--- src/rtl/uart_pkg.sv ---
// Shared definitions for the oversampling UART receiver: FSM encoding,
// error flag positions, data-width codes and the majority voter.
package uart_pkg;

    typedef enum logic [2:0] {
        IDLE      = 3'd0,
        START     = 3'd1,
        DATA      = 3'd2,
        PARITY    = 3'd3,
        STOP1     = 3'd4,
        STOP2     = 3'd5,
        WAIT_HIGH = 3'd6
    } state_t;

    localparam int ERR_PARITY  = 0;
    localparam int ERR_FRAMING = 1;
    localparam int ERR_BREAK   = 2;

    localparam int DATA_W  = 8;
    localparam int ERR_W   = 3;
    localparam int FRAME_W = DATA_W + ERR_W;

    localparam logic [1:0] DBITS_5 = 2'd0;
    localparam logic [1:0] DBITS_6 = 2'd1;
    localparam logic [1:0] DBITS_7 = 2'd2;
    localparam logic [1:0] DBITS_8 = 2'd3;

    function automatic logic maj3(input logic a, input logic b, input logic c);
        return (a & b) | (a & c) | (b & c);
    endfunction

    // Index of the last data bit for a given width code.
    function automatic logic [2:0] last_bit_idx(input logic [1:0] dbits);
        case (dbits)
            DBITS_5: return 3'd4;
            DBITS_6: return 3'd5;
            DBITS_7: return 3'd6;
            default: return 3'd7;
        endcase
    endfunction

endpackage

--- src/rtl/uart_fifo.sv ---
// First-word fall-through FIFO; a write into a full FIFO succeeds only when
// a pop happens in the same cycle, otherwise o_overflow pulses.
module uart_fifo #(
    parameter int WIDTH = 11,
    parameter int DEPTH = 8,
    localparam int AW   = $clog2(DEPTH)
) (
    input  logic             clk,
    input  logic             reset,
    input  logic             i_wr_en,
    input  logic [WIDTH-1:0] i_wr_data,
    input  logic             i_rd_en,
    output logic [WIDTH-1:0] o_head,
    output logic             o_valid,
    output logic [AW:0]      o_count,
    output logic             o_overflow
);

    logic [WIDTH-1:0] r_mem [DEPTH];
    logic [AW-1:0]    r_wr_ptr;
    logic [AW-1:0]    r_rd_ptr;
    logic [AW:0]      r_count;

    logic w_empty;
    logic w_full;
    logic w_do_rd;
    logic w_do_wr;

    assign w_empty = (r_count == '0);
    assign w_full  = (r_count == (AW+1)'(DEPTH));
    assign w_do_rd = i_rd_en && !w_empty;
    assign w_do_wr = i_wr_en && (!w_full || w_do_rd);

    always_ff @(posedge clk) begin
        if (w_do_wr) begin
            r_mem[r_wr_ptr] <= i_wr_data;
        end
    end

    always_ff @(posedge clk or posedge reset) begin
        if (reset) begin
            r_wr_ptr <= '0;
            r_rd_ptr <= '0;
            r_count  <= '0;
        end else begin
            if (w_do_wr) begin
                r_wr_ptr <= r_wr_ptr + AW'(1);
            end
            if (w_do_rd) begin
                r_rd_ptr <= r_rd_ptr + AW'(1);
            end
            case ({w_do_wr, w_do_rd})
                2'b10:   r_count <= r_count + (AW+1)'(1);
                2'b01:   r_count <= r_count - (AW+1)'(1);
                default: r_count <= r_count;
            endcase
        end
    end

    // Memory is not reset, so the head is forced to zero while empty.
    assign o_head     = w_empty ? '0 : r_mem[r_rd_ptr];
    assign o_valid    = !w_empty;
    assign o_count    = r_count;
    assign o_overflow = i_wr_en && w_full && !w_do_rd;

endmodule

--- src/rtl/uart_rx_fifo.sv ---
// Oversampling UART receiver with 2-of-3 mid-bit voting, parity/framing/break
// detection and a receive FIFO carrying per-frame error flags.
module uart_rx_fifo
    import uart_pkg::*;
#(
    parameter int OVERSAMPLE  = 16,
    parameter int FIFO_DEPTH  = 8,
    parameter int SYNC_STAGES = 2
) (
    input  logic                          clk,
    input  logic                          reset,
    input  logic                          rx,
    input  logic                          oversample_tick,
    input  logic [1:0]                    cfg_data_bits,
    input  logic                          cfg_parity_en,
    input  logic                          cfg_parity_odd,
    input  logic                          cfg_stop2,
    // rd_valid high means rd_data/rd_err hold the head; rd_en pops it and
    // is ignored while rd_valid is low.
    input  logic                          rd_en,
    output logic [7:0]                    rd_data,
    output logic [2:0]                    rd_err,
    output logic                          rd_valid,
    output logic [$clog2(FIFO_DEPTH):0]   fifo_count,
    output logic                          overrun,
    input  logic                          clr_overrun,
    output logic [2:0]                    dbg_state
);

    localparam int CW  = $clog2(OVERSAMPLE);
    localparam int MID = OVERSAMPLE / 2;

    localparam logic [CW-1:0] C_S0   = CW'(MID - 1);
    localparam logic [CW-1:0] C_S1   = CW'(MID);
    localparam logic [CW-1:0] C_S2   = CW'(MID + 1);
    localparam logic [CW-1:0] C_LAST = CW'(OVERSAMPLE - 1);

    logic [SYNC_STAGES-1:0] r_sync;
    state_t                 r_state;
    logic [CW-1:0]          r_cnt;
    logic [2:0]             r_bit_idx;
    logic [2:0]             r_last_idx;
    logic                   r_par_en;
    logic                   r_par_odd;
    logic                   r_stop2;
    logic                   r_s0;
    logic                   r_s1;
    logic [DATA_W-1:0]      r_shift;
    logic                   r_par_bit;
    logic                   r_stop1_bit;
    logic                   r_wr_en;
    logic [FRAME_W-1:0]     r_wr_data;
    logic                   r_overrun;

    logic                   w_rx;
    logic                   w_maj;
    logic                   w_at_s2;
    logic                   w_at_last;
    logic [CW-1:0]          w_cnt_next;
    logic                   w_stop1;
    logic [ERR_W-1:0]       w_err;
    logic [FRAME_W-1:0]     w_frame;
    logic [FRAME_W-1:0]     w_head;
    logic                   w_overflow;

    always_ff @(posedge clk or posedge reset) begin
        if (reset) begin
            r_sync <= '1;
        end else begin
            r_sync <= {r_sync[SYNC_STAGES-2:0], rx};
        end
    end

    assign w_rx       = r_sync[SYNC_STAGES-1];
    assign w_maj      = maj3(r_s0, r_s1, w_rx);
    assign w_at_s2    = (r_cnt == C_S2);
    assign w_at_last  = (r_cnt == C_LAST);
    assign w_cnt_next = w_at_last ? '0 : r_cnt + CW'(1);

    // In STOP1 the vote in flight is the first stop bit; in STOP2 it was stored.
    assign w_stop1 = (r_state == STOP1) ? w_maj : r_stop1_bit;

    always_comb begin
        w_err              = '0;
        w_err[ERR_PARITY]  = r_par_en && (r_par_bit != ((^r_shift) ^ r_par_odd));
        w_err[ERR_FRAMING] = !w_stop1 || !w_maj;
        w_err[ERR_BREAK]   = (r_shift == '0) && (!r_par_en || !r_par_bit) && !w_stop1;
    end

    assign w_frame = {w_err, r_shift};

    always_ff @(posedge clk or posedge reset) begin
        if (reset) begin
            r_state     <= IDLE;
            r_cnt       <= '0;
            r_bit_idx   <= '0;
            r_last_idx  <= '0;
            r_par_en    <= 1'b0;
            r_par_odd   <= 1'b0;
            r_stop2     <= 1'b0;
            r_s0        <= 1'b1;
            r_s1        <= 1'b1;
            r_shift     <= '0;
            r_par_bit   <= 1'b0;
            r_stop1_bit <= 1'b1;
            r_wr_en     <= 1'b0;
            r_wr_data   <= '0;
        end else begin
            r_wr_en <= 1'b0;
            if (oversample_tick) begin
                if (r_cnt == C_S0) r_s0 <= w_rx;
                if (r_cnt == C_S1) r_s1 <= w_rx;
                case (r_state)
                    IDLE: begin
                        r_cnt <= '0;
                        if (!w_rx) begin
                            r_state    <= START;
                            r_last_idx <= last_bit_idx(cfg_data_bits);
                            r_par_en   <= cfg_parity_en;
                            r_par_odd  <= cfg_parity_odd;
                            r_stop2    <= cfg_stop2;
                            r_shift    <= '0;
                            r_bit_idx  <= '0;
                            r_par_bit  <= 1'b0;
                        end
                    end
                    START: begin
                        r_cnt <= w_cnt_next;
                        if (w_at_s2 && w_maj) begin
                            r_state <= IDLE;
                            r_cnt   <= '0;
                        end else if (w_at_last) begin
                            r_state <= DATA;
                        end
                    end
                    DATA: begin
                        r_cnt <= w_cnt_next;
                        if (w_at_s2) begin
                            r_shift[r_bit_idx] <= w_maj;
                        end
                        if (w_at_last) begin
                            if (r_bit_idx == r_last_idx) begin
                                r_state <= r_par_en ? PARITY : STOP1;
                            end else begin
                                r_bit_idx <= r_bit_idx + 3'd1;
                            end
                        end
                    end
                    PARITY: begin
                        r_cnt <= w_cnt_next;
                        if (w_at_s2) r_par_bit <= w_maj;
                        if (w_at_last) r_state <= STOP1;
                    end
                    STOP1: begin
                        r_cnt <= w_cnt_next;
                        if (w_at_s2) begin
                            r_stop1_bit <= w_maj;
                            if (!r_stop2) begin
                                r_wr_en   <= 1'b1;
                                r_wr_data <= w_frame;
                                r_state   <= w_maj ? IDLE : WAIT_HIGH;
                                r_cnt     <= '0;
                            end
                        end else if (w_at_last) begin
                            r_state <= STOP2;
                        end
                    end
                    STOP2: begin
                        r_cnt <= w_cnt_next;
                        if (w_at_s2) begin
                            r_wr_en   <= 1'b1;
                            r_wr_data <= w_frame;
                            r_state   <= w_maj ? IDLE : WAIT_HIGH;
                            r_cnt     <= '0;
                        end
                    end
                    WAIT_HIGH: begin
                        r_cnt <= '0;
                        if (w_rx) r_state <= IDLE;
                    end
                    default: begin
                        r_state <= IDLE;
                        r_cnt   <= '0;
                    end
                endcase
            end
        end
    end

    uart_fifo #(
        .WIDTH (FRAME_W),
        .DEPTH (FIFO_DEPTH)
    ) u_fifo (
        .clk        (clk),
        .reset      (reset),
        .i_wr_en    (r_wr_en),
        .i_wr_data  (r_wr_data),
        .i_rd_en    (rd_en),
        .o_head     (w_head),
        .o_valid    (rd_valid),
        .o_count    (fifo_count),
        .o_overflow (w_overflow)
    );

    // A fresh drop outranks a clear in the same cycle.
    always_ff @(posedge clk or posedge reset) begin
        if (reset) begin
            r_overrun <= 1'b0;
        end else if (w_overflow) begin
            r_overrun <= 1'b1;
        end else if (clr_overrun) begin
            r_overrun <= 1'b0;
        end
    end

    assign rd_data   = w_head[DATA_W-1:0];
    assign rd_err    = w_head[FRAME_W-1:DATA_W];
    assign overrun   = r_overrun;
    assign dbg_state = r_state;

endmodule

--- config.mk ---
export PLATFORM = asap7
export DESIGN_NAME = uart_rx_fifo
export DESIGN_NICKNAME = d
export VERILOG_FILES = /design/src/rtl/uart_pkg.sv /design/src/rtl/uart_fifo.sv /design/src/rtl/uart_rx_fifo.sv
export SDC_FILE = /design/constraint.sdc
export NUM_CORES = 1
export LEC_CHECK = 0
export BUFFER_PORTS_ARGS = -buffer_cell BUFx4_ASAP7_75t_R
export CORE_UTILIZATION = 45
export CORNER = TC
export DETAILED_ROUTE_END_ITERATION = 10
export HOLD_SLACK_MARGIN = 2.0
export PLACE_DENSITY = 0.71
export SYNTH_ARGS = -nofsm -noshare
export SYNTH_HDL_FRONTEND = slang
export SYNTH_SLANG_ARGS = --single-unit
--- constraint.sdc ---
# times in ps, capacitances in fF
create_clock -name clk -period 360 [get_ports clk]
set_clock_uncertainty 5 [all_clocks]
set_input_delay 18 -clock clk [delete_from_list [all_inputs] [get_ports clk]]
set_output_delay 18 -clock clk [all_outputs]
set_load 5 [all_outputs]
==> results.py, run 1 <==
metrics = {
    "power_and_ir_drop": {
        "power.density_nw_per_um2": 18100,
        "leakagePower_nw": 110,
        "peakVddDrop_v": 0.00804,
        "fin_total_pwr_w": 0.00225,
    },
    "critical_path": {
        "ff2ff_path_depth": 5,
        "path_max_fanout": 6,
        "cp-end-kind": "output port",
        "rr_startpoint": "r_cnt[2]$_DFFE_PP0P_",
        "r2r_end": "r_wr_data[6]$_DFFE_PP0P_",
        "crit_arrival_ps": 338,
        "rrSetupSlack_ps": 34,
        "crit_start": "u_fifo.r_rd_ptr[0]$_DFFE_PP0P_",
        "worstSetupEndpoint": "rd_data[7]",
        "worstPathRequired_ps": 337,
        "path_class": "reg -> out",
        "start_kind": "register",
    },
    "place": {
        "io_buffers": 30,
        "placedCellCount": 949,
        "place_area_um2": 112,
        "gp_congestion": 0.548,
        "dp_hpwl_um": 1260,
    },
    "finish": {
        "seqCellArea_um2": 45.8,
        "diodes": 0,
        "multiInputGateArea_um2": 53.1,
        "final_area_um2": 124,
        "fillers": 1133,
        "syn2layout_area_growth_pct": 16.0,
        "drive_gt1_share_pct": 37.4,
        "fin_cells": 1026,
        "fin_nets": 913,
    },
    "outcome": {
        "status": "complete, but fails checks",
        "failed_checks": "negative setup slack",
    },
    "logic_synthesis": {
        "netlist_instances": 802,
        "synthFlopType": "DFFHQNx1",
        "synth_cell_type_count": 37,
        "ys_seq_elements": 141,
        "syn_area_um2": 107,
        "ys_async_sr_fraction_pct": 37.6,
        "syn_area_per_cell_um2": 0.133,
        "synth-seq-area-share_pct": 42.7,
        "yosys_warnings": 1,
    },
    "sta": {
        "tns_ps": -1.27,
        "finalHoldViolations": 0,
        "fmax_ghz": 2.77,
        "finalCritPeriodShare_pct": 100,
        "min_period_ps": 361,
        "tightest_slew_ps": 131,
        "slew_headroom_pct": 59.0,
        "grt_setup_unrepaired": "yes",
        "setup_ws_ps": -1.27,
        "drv_slew": 0,
        "setup_violations": 1,
    },
    "drt": {
        "wl_m4_um": 135,
        "vias_per_cell": 7.05,
        "wl_m2_um": 822,
        "first_pass_iters": 3,
        "drt_wl_total_um": 2000,
        "drtIter0Drc": 149,
        "via_count": 7236,
        "avgRoutedWirePerCell_um": 1.95,
        "drc": 0,
        "route.m3.wl_um": 1020,
        "ant_nets": 0,
    },
    "floorplan": {
        "fp.dieW_um": 17.4,
        "pin_count": 31,
        "rows": 56,
        "die_h_um": 17.4,
        "die_area_um2": 304,
        "core_um2": 233,
        "start_util_pct": 46.0,
    },
    "clocking": {
        "cts_buffers": 17,
        "cts.sinks": 141,
        "cts_tree": "done",
        "ctsRootBufferMaster": "BUFx4",
        "cts_buffer_depth": 2,
        "cts_max_level": 4,
        "clkLatencyLatePin_ps": 85,
        "cts.reportedPaths.clkPinSlew_ps": 17,
    },
    "global_route": {
        "grt_max_degree": 46,
        "grtUsageTotal_pct": 8.09,
        "grt_pass1_wl_um": 3190,
        "overflow": 0,
        "grt_pass1_vias": 6475,
    },
    "run": {
        "cap_violations": 0,
    },
    "worst_hold_path": {
        "hold_class": "in -> reg",
    },
}
cell families after synthesis:
group	synth area share [%]
and+or+nand+nor	22.8
other	0.0409
adders and majority gates	0.191
AOI/OAI and AO/OA	23.1
xor gates and xnor gates	3.00
DFF	42.7
buffers and inverters	8.12
how the worst min path moves through the flow:
| stage | start | end | slack, ps | cells past startpoint |
|---|---|---|---|---|
| after floorplan | rx | r_sync[0]$_DFF_PP1_ | 3 | 0 |
| after global placement | rx | r_sync[0]$_DFF_PP1_ | 26 | 1 |
| after detailed placement | rx | r_sync[0]$_DFF_PP1_ | 26 | 1 |
| after CTS | clr_overrun | overrun$_DFFE_PP0P_ | 3 | 6 |
| after global routing | clr_overrun | overrun$_DFFE_PP0P_ | 3 | 6 |
| final | clr_overrun | overrun$_DFFE_PP0P_ | 8 | 6 |
layout make-up:
| type | instances | area share, % |
|---|---|---|
| clock buffers | 22 | 3.92 |
| multi-input cells | 519 | 42.8 |
| tie cells | 53 | 1.87 |
| repair buffers | 92 | 7.95 |
| inverters | 77 | 2.78 |
| clock inverters | 10 | 1.20 |
| well taps | 112 | 2.63 |
| flip-flops and latches | 141 | 36.9 |
report_power, final:
group	switching (W)	internal, W	leakage [nW]
Combinational	0.000497	0.000556	73.1
Clock	0.000211	0.000303	8.73
Sequential	0.000115	0.000565	28.1
Total	0.000823	0.00142	110
metal layers:
metal	up-vias	track usage (%)	part of all wire [%]
M7	-	0	0
M6	0	0	0
M5	0	1.66	1.2
M4	27	2.09	6.7
M3	320	16.7	51
M2	4064	18.9	41
M1	2825	-	-
cells in the final DEF (no fill, tap or decap), types with 3 or more instances in the layout:
cell type    count
AND2x2          56
AND3x1          25
AND4x1          11
AO21x1          32
AOI21x1         63
BUFx10          18
BUFx16f          4
BUFx2           37
BUFx24           4
BUFx3           18
BUFx4           20
BUFx4f           6
BUFx6f           7
DFFASRHQNx1     53
DFFHQNx1        88
INVx1           71
INVx2            6
INVx6            4
NAND2x1         98
NAND2x2         11
NOR2x1          12
OA211x2         51
OA21x2          66
OAI21x1          7
OAI22x1          3
OR3x1           37
OR4x1           10
TIEHIx1         53
XNOR2x2         13
XOR2x2           7
through the flow:
stage	hold WS, ps	utilization, %	worst slack, ps
floorplan	2.62	-	56.2
global placement	25.5	48.1	38.5
detailed placement	25.6	48.1	34.4
CTS	2.72	52.5	-3.63
global route	2.84	53.4	-8.76
finish	7.63	53.4	-1.27
worst max-delay path, cell delays in order (launching register included):
cell	delay [ps]
DFFASRHQNx1	67
BUFx6f	28
BUFx24	27
NAND2x2	9
OA211x2	35
OR3x1	36
AND3x1	23
BUFx6f	20
cells in the mapped netlist, types with 10 or more instances:
master	n	area [um2]
OR3x1	37	3.24
AOI21x1	63	7.35
AO21x1	32	2.80
OA211x2	51	5.95
BUFx2	43	3.13
BUFx3	16	1.40
DFFHQNx1	88	25.7
INVx1	73	3.19
OA21x2	66	6.74
XNOR2x2	13	2.08
NOR2x1	12	1.05
AND3x1	25	2.19
AND4x1	11	1.12
NAND2x1	108	9.45
OR4x1	10	1.02
DFFASRHQNx1	53	20.1
AND2x2	56	4.90
repair_timing:
item	CTS	global route
setup buffers	3	0
gates resized for setup	11	23
pin swaps	3	13
setup endpoints to repair	11	11
cloned	2	4
hold buffers	36	0
hold endpoints to repair	41	0
state kept, by name, summed over array words and instances (netlist names):
register         count
overrun              1
r_par_odd            1
u_fifo.o_count       4
r_par_bit            1
r_stop2              1
r_wr_data           11
r_sync               2
r_wr_en              1
u_fifo.r_mem        88
r_bit_idx            3
r_stop1_bit          1
r_s0                 1
r_par_en             1
u_fifo.r_wr_ptr      3
dbg_state            3
r_shift              8
r_last_idx           3
r_cnt                4
u_fifo.r_rd_ptr      3
r_s1                 1
No activity file was read; power rests on OpenSTA's default activity.
==> inputs of run 2 (changes only) <==
--- a/config.mk
+++ b/config.mk
@@ -8,6 +8,7 @@
 export BUFFER_PORTS_ARGS = -buffer_cell BUFx4_ASAP7_75t_R
 export CORE_UTILIZATION = 45
 export CORNER = TC
+export CTS_CLUSTER_DIAMETER = 50
 export DETAILED_ROUTE_END_ITERATION = 10
 export HOLD_SLACK_MARGIN = 2.0
 export PLACE_DENSITY = 0.71
==> constraint.sdc (replaced) <==
# times in ps, capacitances in fF
create_clock -name clk -period 390 [get_ports clk]
set_clock_uncertainty 5 [all_clocks]
set_input_delay 19.5 -clock clk [delete_from_list [all_inputs] [get_ports clk]]
set_output_delay 19.5 -clock clk [all_outputs]
set_load 5 [all_outputs]
==> results.py, run 2 (same netlist as run 1, synthesis figures left out) <==
metrics = {
    "finish": {
        "fillers": 1189,
        "syn2layout_area_growth_pct": 13.6,
        "top_regs": "u_fifo.r_mem x88, r_wr_data x11, r_shift x8",
        "drive_gt1_share_pct": 35.5,
        "fin_nets": 897,
        "layout_common_cells": "NAND2x1 (105), DFFHQNx1 (88), INVx1 (71), OA21x2 (66), AOI21x1 (63)",
        "diodes": 0,
        "layout_commonest_cell": "NAND2x1",
        "largest_reg_flops": 88,
        "largest-register": "u_fifo.r_mem",
    },
    "critical_path": {
        "start_kind": "register",
        "cp-end-kind": "output port",
        "worstPathRequired_ps": 366,
        "ff2ff_path_depth": 5,
        "crit_arrival_ps": 371,
        "path_max_fanout": 91,
        "r2r_end": "u_fifo.r_mem[7][0]$_DFFE_PP_",
        "rr_startpoint": "u_fifo.o_count[3]$_DFFE_PP0P_",
        "path_class": "reg -> out",
        "crit_start": "u_fifo.r_rd_ptr[0]$_DFFE_PP0P_",
        "rrSetupSlack_ps": 65,
    },
    "run": {
        "cap_violations": 0,
    },
    "clocking": {
        "cts_buffer_depth": 2,
        "cts.reportedPaths.clkPinSlew_ps": 18,
        "cts_buffers": 17,
        "cts_tree": "done",
        "cts_setup_buffers": 0,
        "cts_max_level": 4,
        "cts.sinks": 141,
        "ctsRootBufferMaster": "BUFx4",
        "clkLatencyLatePin_ps": 86,
    },
    "worst_hold_path": {
        "hold_class": "in -> async",
    },
    "drt": {
        "via_count": 7135,
        "wl_m4_um": 124,
        "drc": 0,
        "drtIter0Drc": 135,
        "route.m3.wl_um": 965,
        "avgRoutedWirePerCell_um": 1.89,
        "wl_m2_um": 793,
        "ant_nets": 0,
        "first_pass_iters": 4,
        "drt_wl_total_um": 1910,
        "vias_per_cell": 7.06,
    },
    "floorplan": {
        "fp.dieW_um": 17.4,
        "die_h_um": 17.4,
        "pin_count": 31,
        "die_area_um2": 304,
        "core_um2": 233,
        "start_util_pct": 46.0,
        "rows": 56,
    },
    "global_route": {
        "overflow": 0,
        "grtUsageTotal_pct": 7.85,
        "grt_max_degree": 92,
        "grt_pass1_wl_um": 3100,
        "grt_pass1_vias": 6478,
    },
    "sta": {
        "setup_violations": 6,
        "tns_ps": -15.4,
        "finalHoldViolations": 0,
        "finalCritPeriodShare_pct": 101,
        "grt_setup_unrepaired": "no",
        "holdWs_ps": 2.33,
        "tightest_slew_ps": 150,
        "min_period_ps": 395,
        "fmax_ghz": 2.53,
        "slew_headroom_pct": 53.2,
        "setup_ws_ps": -5.06,
        "drv_slew": 0,
    },
    "place": {
        "io_buffers": 30,
        "dp_hpwl_um": 1270,
        "gp_congestion": 0.549,
    },
    "power_and_ir_drop": {
        "power.density_nw_per_um2": 16100,
        "p_clk_share_pct": 23.7,
        "pwr-share-seq_pct": 32.4,
        "switchingPower_w": 0.000737,
        "peakVddDrop_v": 0.00679,
        "swShare_pct": 37.6,
        "p_int_w": 0.00122,
        "pwr-share-comb_pct": 43.9,
        "leakagePower_nw": 104,
    },
    "outcome": {
        "status": "complete, but fails checks",
        "failed_checks": "negative setup slack",
    },
}
==> run 2: repair_timing <==
action,in CTS,in global routing
setup endpoints to repair,1,7
hold buffers,32,1
resized for setup,1,6
endpoints found under the hold margin,51,1
cloned,0,0
==> run 2: final cells by class <==
cell class	count	area [um2]	share of cell area, %
multi-input combinational	519	52.7	43.4
clock inverter	12	2.74	2.26
clock buffer	20	4.45	3.66
inverter	77	3.46	2.84
timing repair buffer	76	6.84	5.63
tap	112	3.27	2.69
sequential	141	45.8	37.6
tie	53	2.32	1.91
==> run 2: worst max-delay path by stage <==
| stage | end | slack [ps] | cells after the start |
|---|---|---|---|
| 5_1_grt | rd_data[7] | 4 | 6 |
| 4_1_cts | rd_data[5] | 16 | 6 |
| 2_1_floorplan | u_fifo.o_count[2]$_DFFE_PP0P_ | 86 | 9 |
| 6_report | rd_data[7] | -5 | 6 |
| 3_3_place_gp | u_fifo.r_mem[1][6]$_DFFE_PP_ | 73 | 7 |
| 3_5_place_dp | u_fifo.r_mem[1][3]$_DFFE_PP_ | 65 | 7 |
==> run 2: through the flow <==
step | power [W] | utilization [%] | area (um2) | std cells | worst slack [ps]
floorplan | 0.00136 | - | 109 | 854 | 86.2
global placement | 0.00148 | 48.0 | 112 | 945 | 73.2
detailed placement | 0.00149 | 48.0 | 112 | 945 | 65.3
CTS | 0.00196 | 52.1 | 121 | 1009 | 15.8
global route | 0.00202 | 52.2 | 122 | 1010 | 3.52
finish | 0.00196 | 52.2 | 122 | 1010 | -5.06
==> run 2: metal layers <==
metal  share of wire (%)  global-route usage (%)
M2                    42                    18.8
M3                    51                    15.8
M4                   6.5                    2.03
M5                   1.3                    1.63
M6                     0                       0
M7                     0                       0
==> run 2: critical path: stages, from the launching register on <==
cell and delay, ps:
DFFASRHQNx1 68, BUFx16f 34, NAND2x1 34, OA211x2 31, OR3x1 22, AND3x1 26, BUFx4 29
==> run 2: power by group through the flow <==
stage / Clock [W] / Combinational (W) / Sequential (W)
finish: 0.000464 / 0.000860 / 0.000634
global placement: 0 / 0.000839 / 0.000645
floorplan: 0 / 0.000761 / 0.000594
CTS: 0.000469 / 0.000857 / 0.000634
global route: 0.000484 / 0.000897 / 0.000641
detailed placement: 0 / 0.000842 / 0.000646
==> inputs of run 3 (changes only) <==
--- a/config.mk
+++ b/config.mk
@@ -6,12 +6,15 @@
 export NUM_CORES = 1
 export LEC_CHECK = 0
 export BUFFER_PORTS_ARGS = -buffer_cell BUFx4_ASAP7_75t_R
-export CORE_UTILIZATION = 45
+export CELL_PAD_IN_SITES_DETAIL_PLACEMENT = 1
+export CELL_PAD_IN_SITES_GLOBAL_PLACEMENT = 2
+export CORE_UTILIZATION = 42
 export CORNER = TC
 export CTS_CLUSTER_DIAMETER = 50
 export DETAILED_ROUTE_END_ITERATION = 10
 export HOLD_SLACK_MARGIN = 2.0
-export PLACE_DENSITY = 0.71
+export PLACE_DENSITY = 0.9
+export SKIP_CTS_REPAIR_TIMING = 1
 export SYNTH_ARGS = -nofsm -noshare
 export SYNTH_HDL_FRONTEND = slang
 export SYNTH_SLANG_ARGS = --single-unit
==> results.py, run 3 (same netlist as run 1, synthesis figures left out) <==
metrics = {
    "outcome": {
        "status": "complete, no violations",
    },
    "clocking": {
        "cts_tree": "done",
        "ctsRootBufferMaster": "BUFx4",
        "clkLatencyLatePin_ps": 86,
        "cts_max_level": 4,
        "cts_buffer_depth": 2,
        "cts.reportedPaths.clkPinSlew_ps": 17,
        "cts.sinks": 141,
        "cts_buffers": 17,
    },
    "power_and_ir_drop": {
        "p_int_w": 0.00122,
        "leakagePower_nw": 104,
        "power.density_nw_per_um2": 16300,
        "p_clk_share_pct": 23.4,
        "swShare_pct": 38.1,
        "switchingPower_w": 0.000750,
        "pwr-share-comb_pct": 44.4,
        "pwr-share-seq_pct": 32.2,
        "peakVddDrop_v": 0.00673,
    },
    "sta": {
        "holdWs_ps": 5.11,
        "min_period_ps": 379,
        "fmax_ghz": 2.64,
        "tns_ps": 0,
        "finalCritPeriodShare_pct": 97.3,
        "tightest_slew_ps": 163,
        "setup_violations": 0,
        "slew_headroom_pct": 49.0,
        "finalHoldViolations": 0,
        "drv_slew": 0,
    },
    "finish": {
        "layout_common_cells": "NAND2x1 (108), DFFHQNx1 (88), INVx1 (71), OA21x2 (66), AOI21x1 (63)",
        "diodes": 0,
        "largest_reg_flops": 88,
        "fillers": 1634,
        "drive_gt1_share_pct": 35.5,
        "top_regs": "u_fifo.r_mem x88, r_wr_data x11, r_shift x8",
        "largest-register": "u_fifo.r_mem",
        "layout_commonest_cell": "NAND2x1",
        "syn2layout_area_growth_pct": 13.3,
        "fin_nets": 901,
    },
    "place": {
        "io_buffers": 30,
        "dp_hpwl_um": 1420,
        "gp_congestion": 0.552,
    },
    "global_route": {
        "grt_pass1_vias": 6684,
        "overflow": 0,
        "grt_max_degree": 49,
        "grt_pass1_wl_um": 3310,
        "grtUsageTotal_pct": 7.92,
    },
    "critical_path": {
        "worstSetupEndpoint": "rd_data[3]",
        "crit_start": "u_fifo.r_rd_ptr[0]$_DFFE_PP0P_",
        "worstPathRequired_ps": 366,
        "rrSetupSlack_ps": 58,
        "rr_startpoint": "u_fifo.o_count[1]$_DFFE_PP0P_",
        "r2r_end": "u_fifo.r_mem[7][5]$_DFFE_PP_",
        "start_kind": "register",
        "max_stage_delay_ps": 70,
        "ff2ff_path_depth": 6,
        "crit_chain": "BUFx3 -> BUFx6f -> NAND2x1 -> OA211x2 -> OR3x1 -> AND3x1 -> BUFx4",
        "cp-end-kind": "output port",
        "path_class": "reg -> out",
        "crit_arrival_ps": 355,
        "slowest_stage": "DFFASRHQNx1",
        "path_max_fanout": 34,
    },
    "worst_hold_path": {
        "hold_class": "in -> async",
    },
    "floorplan": {
        "pin_count": 31,
        "core_um2": 249,
        "die_area_um2": 323,
        "start_util_pct": 42.9,
        "die_h_um": 18.0,
        "fp.dieW_um": 18.0,
        "rows": 58,
    },
    "drt": {
        "first_pass_iters": 3,
        "via_count": 7196,
        "avgRoutedWirePerCell_um": 2.08,
        "drt_wl_total_um": 2120,
        "drc": 0,
        "drtIter0Drc": 125,
        "ant_nets": 0,
        "vias_per_cell": 7.07,
    },
    "run": {
        "cap_violations": 0,
    },
}
run 3: routing by layer:
layer	wire length, um	up-vias	share of wire (%)	track usage (%)
M1	-	2801	-	-
M2	871	4114	41	18.4
M3	1100	257	52	16.6
M4	118	24	5.6	1.86
M5	24	0	1.1	1.58
M6	0	0	0	0
M7	0	-	0	0
run 3: cell type report:
| class | count | area, um2 | area share [%] |
|---|---|---|---|
| inverter | 77 | 3.46 | 2.85 |
| clock inverter | 12 | 2.33 | 1.92 |
| multi-input combinational | 519 | 52.5 | 43.3 |
| sequential | 141 | 45.8 | 37.7 |
| clock buffer | 20 | 4.36 | 3.59 |
| tap | 116 | 3.38 | 2.79 |
| timing repair buffer | 80 | 7.13 | 5.88 |
| tie | 53 | 2.32 | 1.91 |
run 3: power by group through the flow:
stage / Clock (W) / Combinational, W / Sequential [W]
final: 0.000461 / 0.000875 / 0.000634
after global routing: 0.000478 / 0.000913 / 0.000641
after CTS: 0.000465 / 0.000860 / 0.000635
after detailed placement: 0 / 0.000857 / 0.000648
after global placement: 0 / 0.000852 / 0.000646
after floorplan: 0 / 0.000761 / 0.000594
run 3: metrics by stage:
step	cell area (um2)	cells	power [W]	utilization, %	setup slack, ps
3_5_place_dp	112	952	0.00151	44.9	61.5
3_3_place_gp	112	952	0.00150	44.9	67.0
6_report	121	1018	0.00197	48.6	10.6
5_1_grt	121	1018	0.00203	48.6	-0.273
4_1_cts	119	984	0.00196	47.6	2.57
2_1_floorplan	109	854	0.00136	-	86.2
run 3: how the worst min path moves through the flow:
| stage | startpoint | end | slack (ps) | cells after the start |
|---|---|---|---|---|
| after global placement | rx | r_sync[0]$_DFF_PP1_ | 27 | 1 |
| after floorplan | rx | r_sync[0]$_DFF_PP1_ | 4 | 0 |
| after CTS | rx | r_sync[0]$_DFF_PP1_ | -65 | 1 |
| after global routing | clr_overrun | overrun$_DFFE_PP0P_ | 4 | 6 |
| after detailed placement | rx | r_sync[0]$_DFF_PP1_ | 27 | 1 |
| final | reset | u_fifo.o_count[0]$_DFFE_PP0P_ | 5 | 4 |
run 3: worst max-delay path, delay by kind of cell, from the launching register on:
kind / cells / cell delay, ps
compound gates: 1 / 29
simple gates: 3 / 70
flops: 1 / 70
buf+inv: 3 / 84
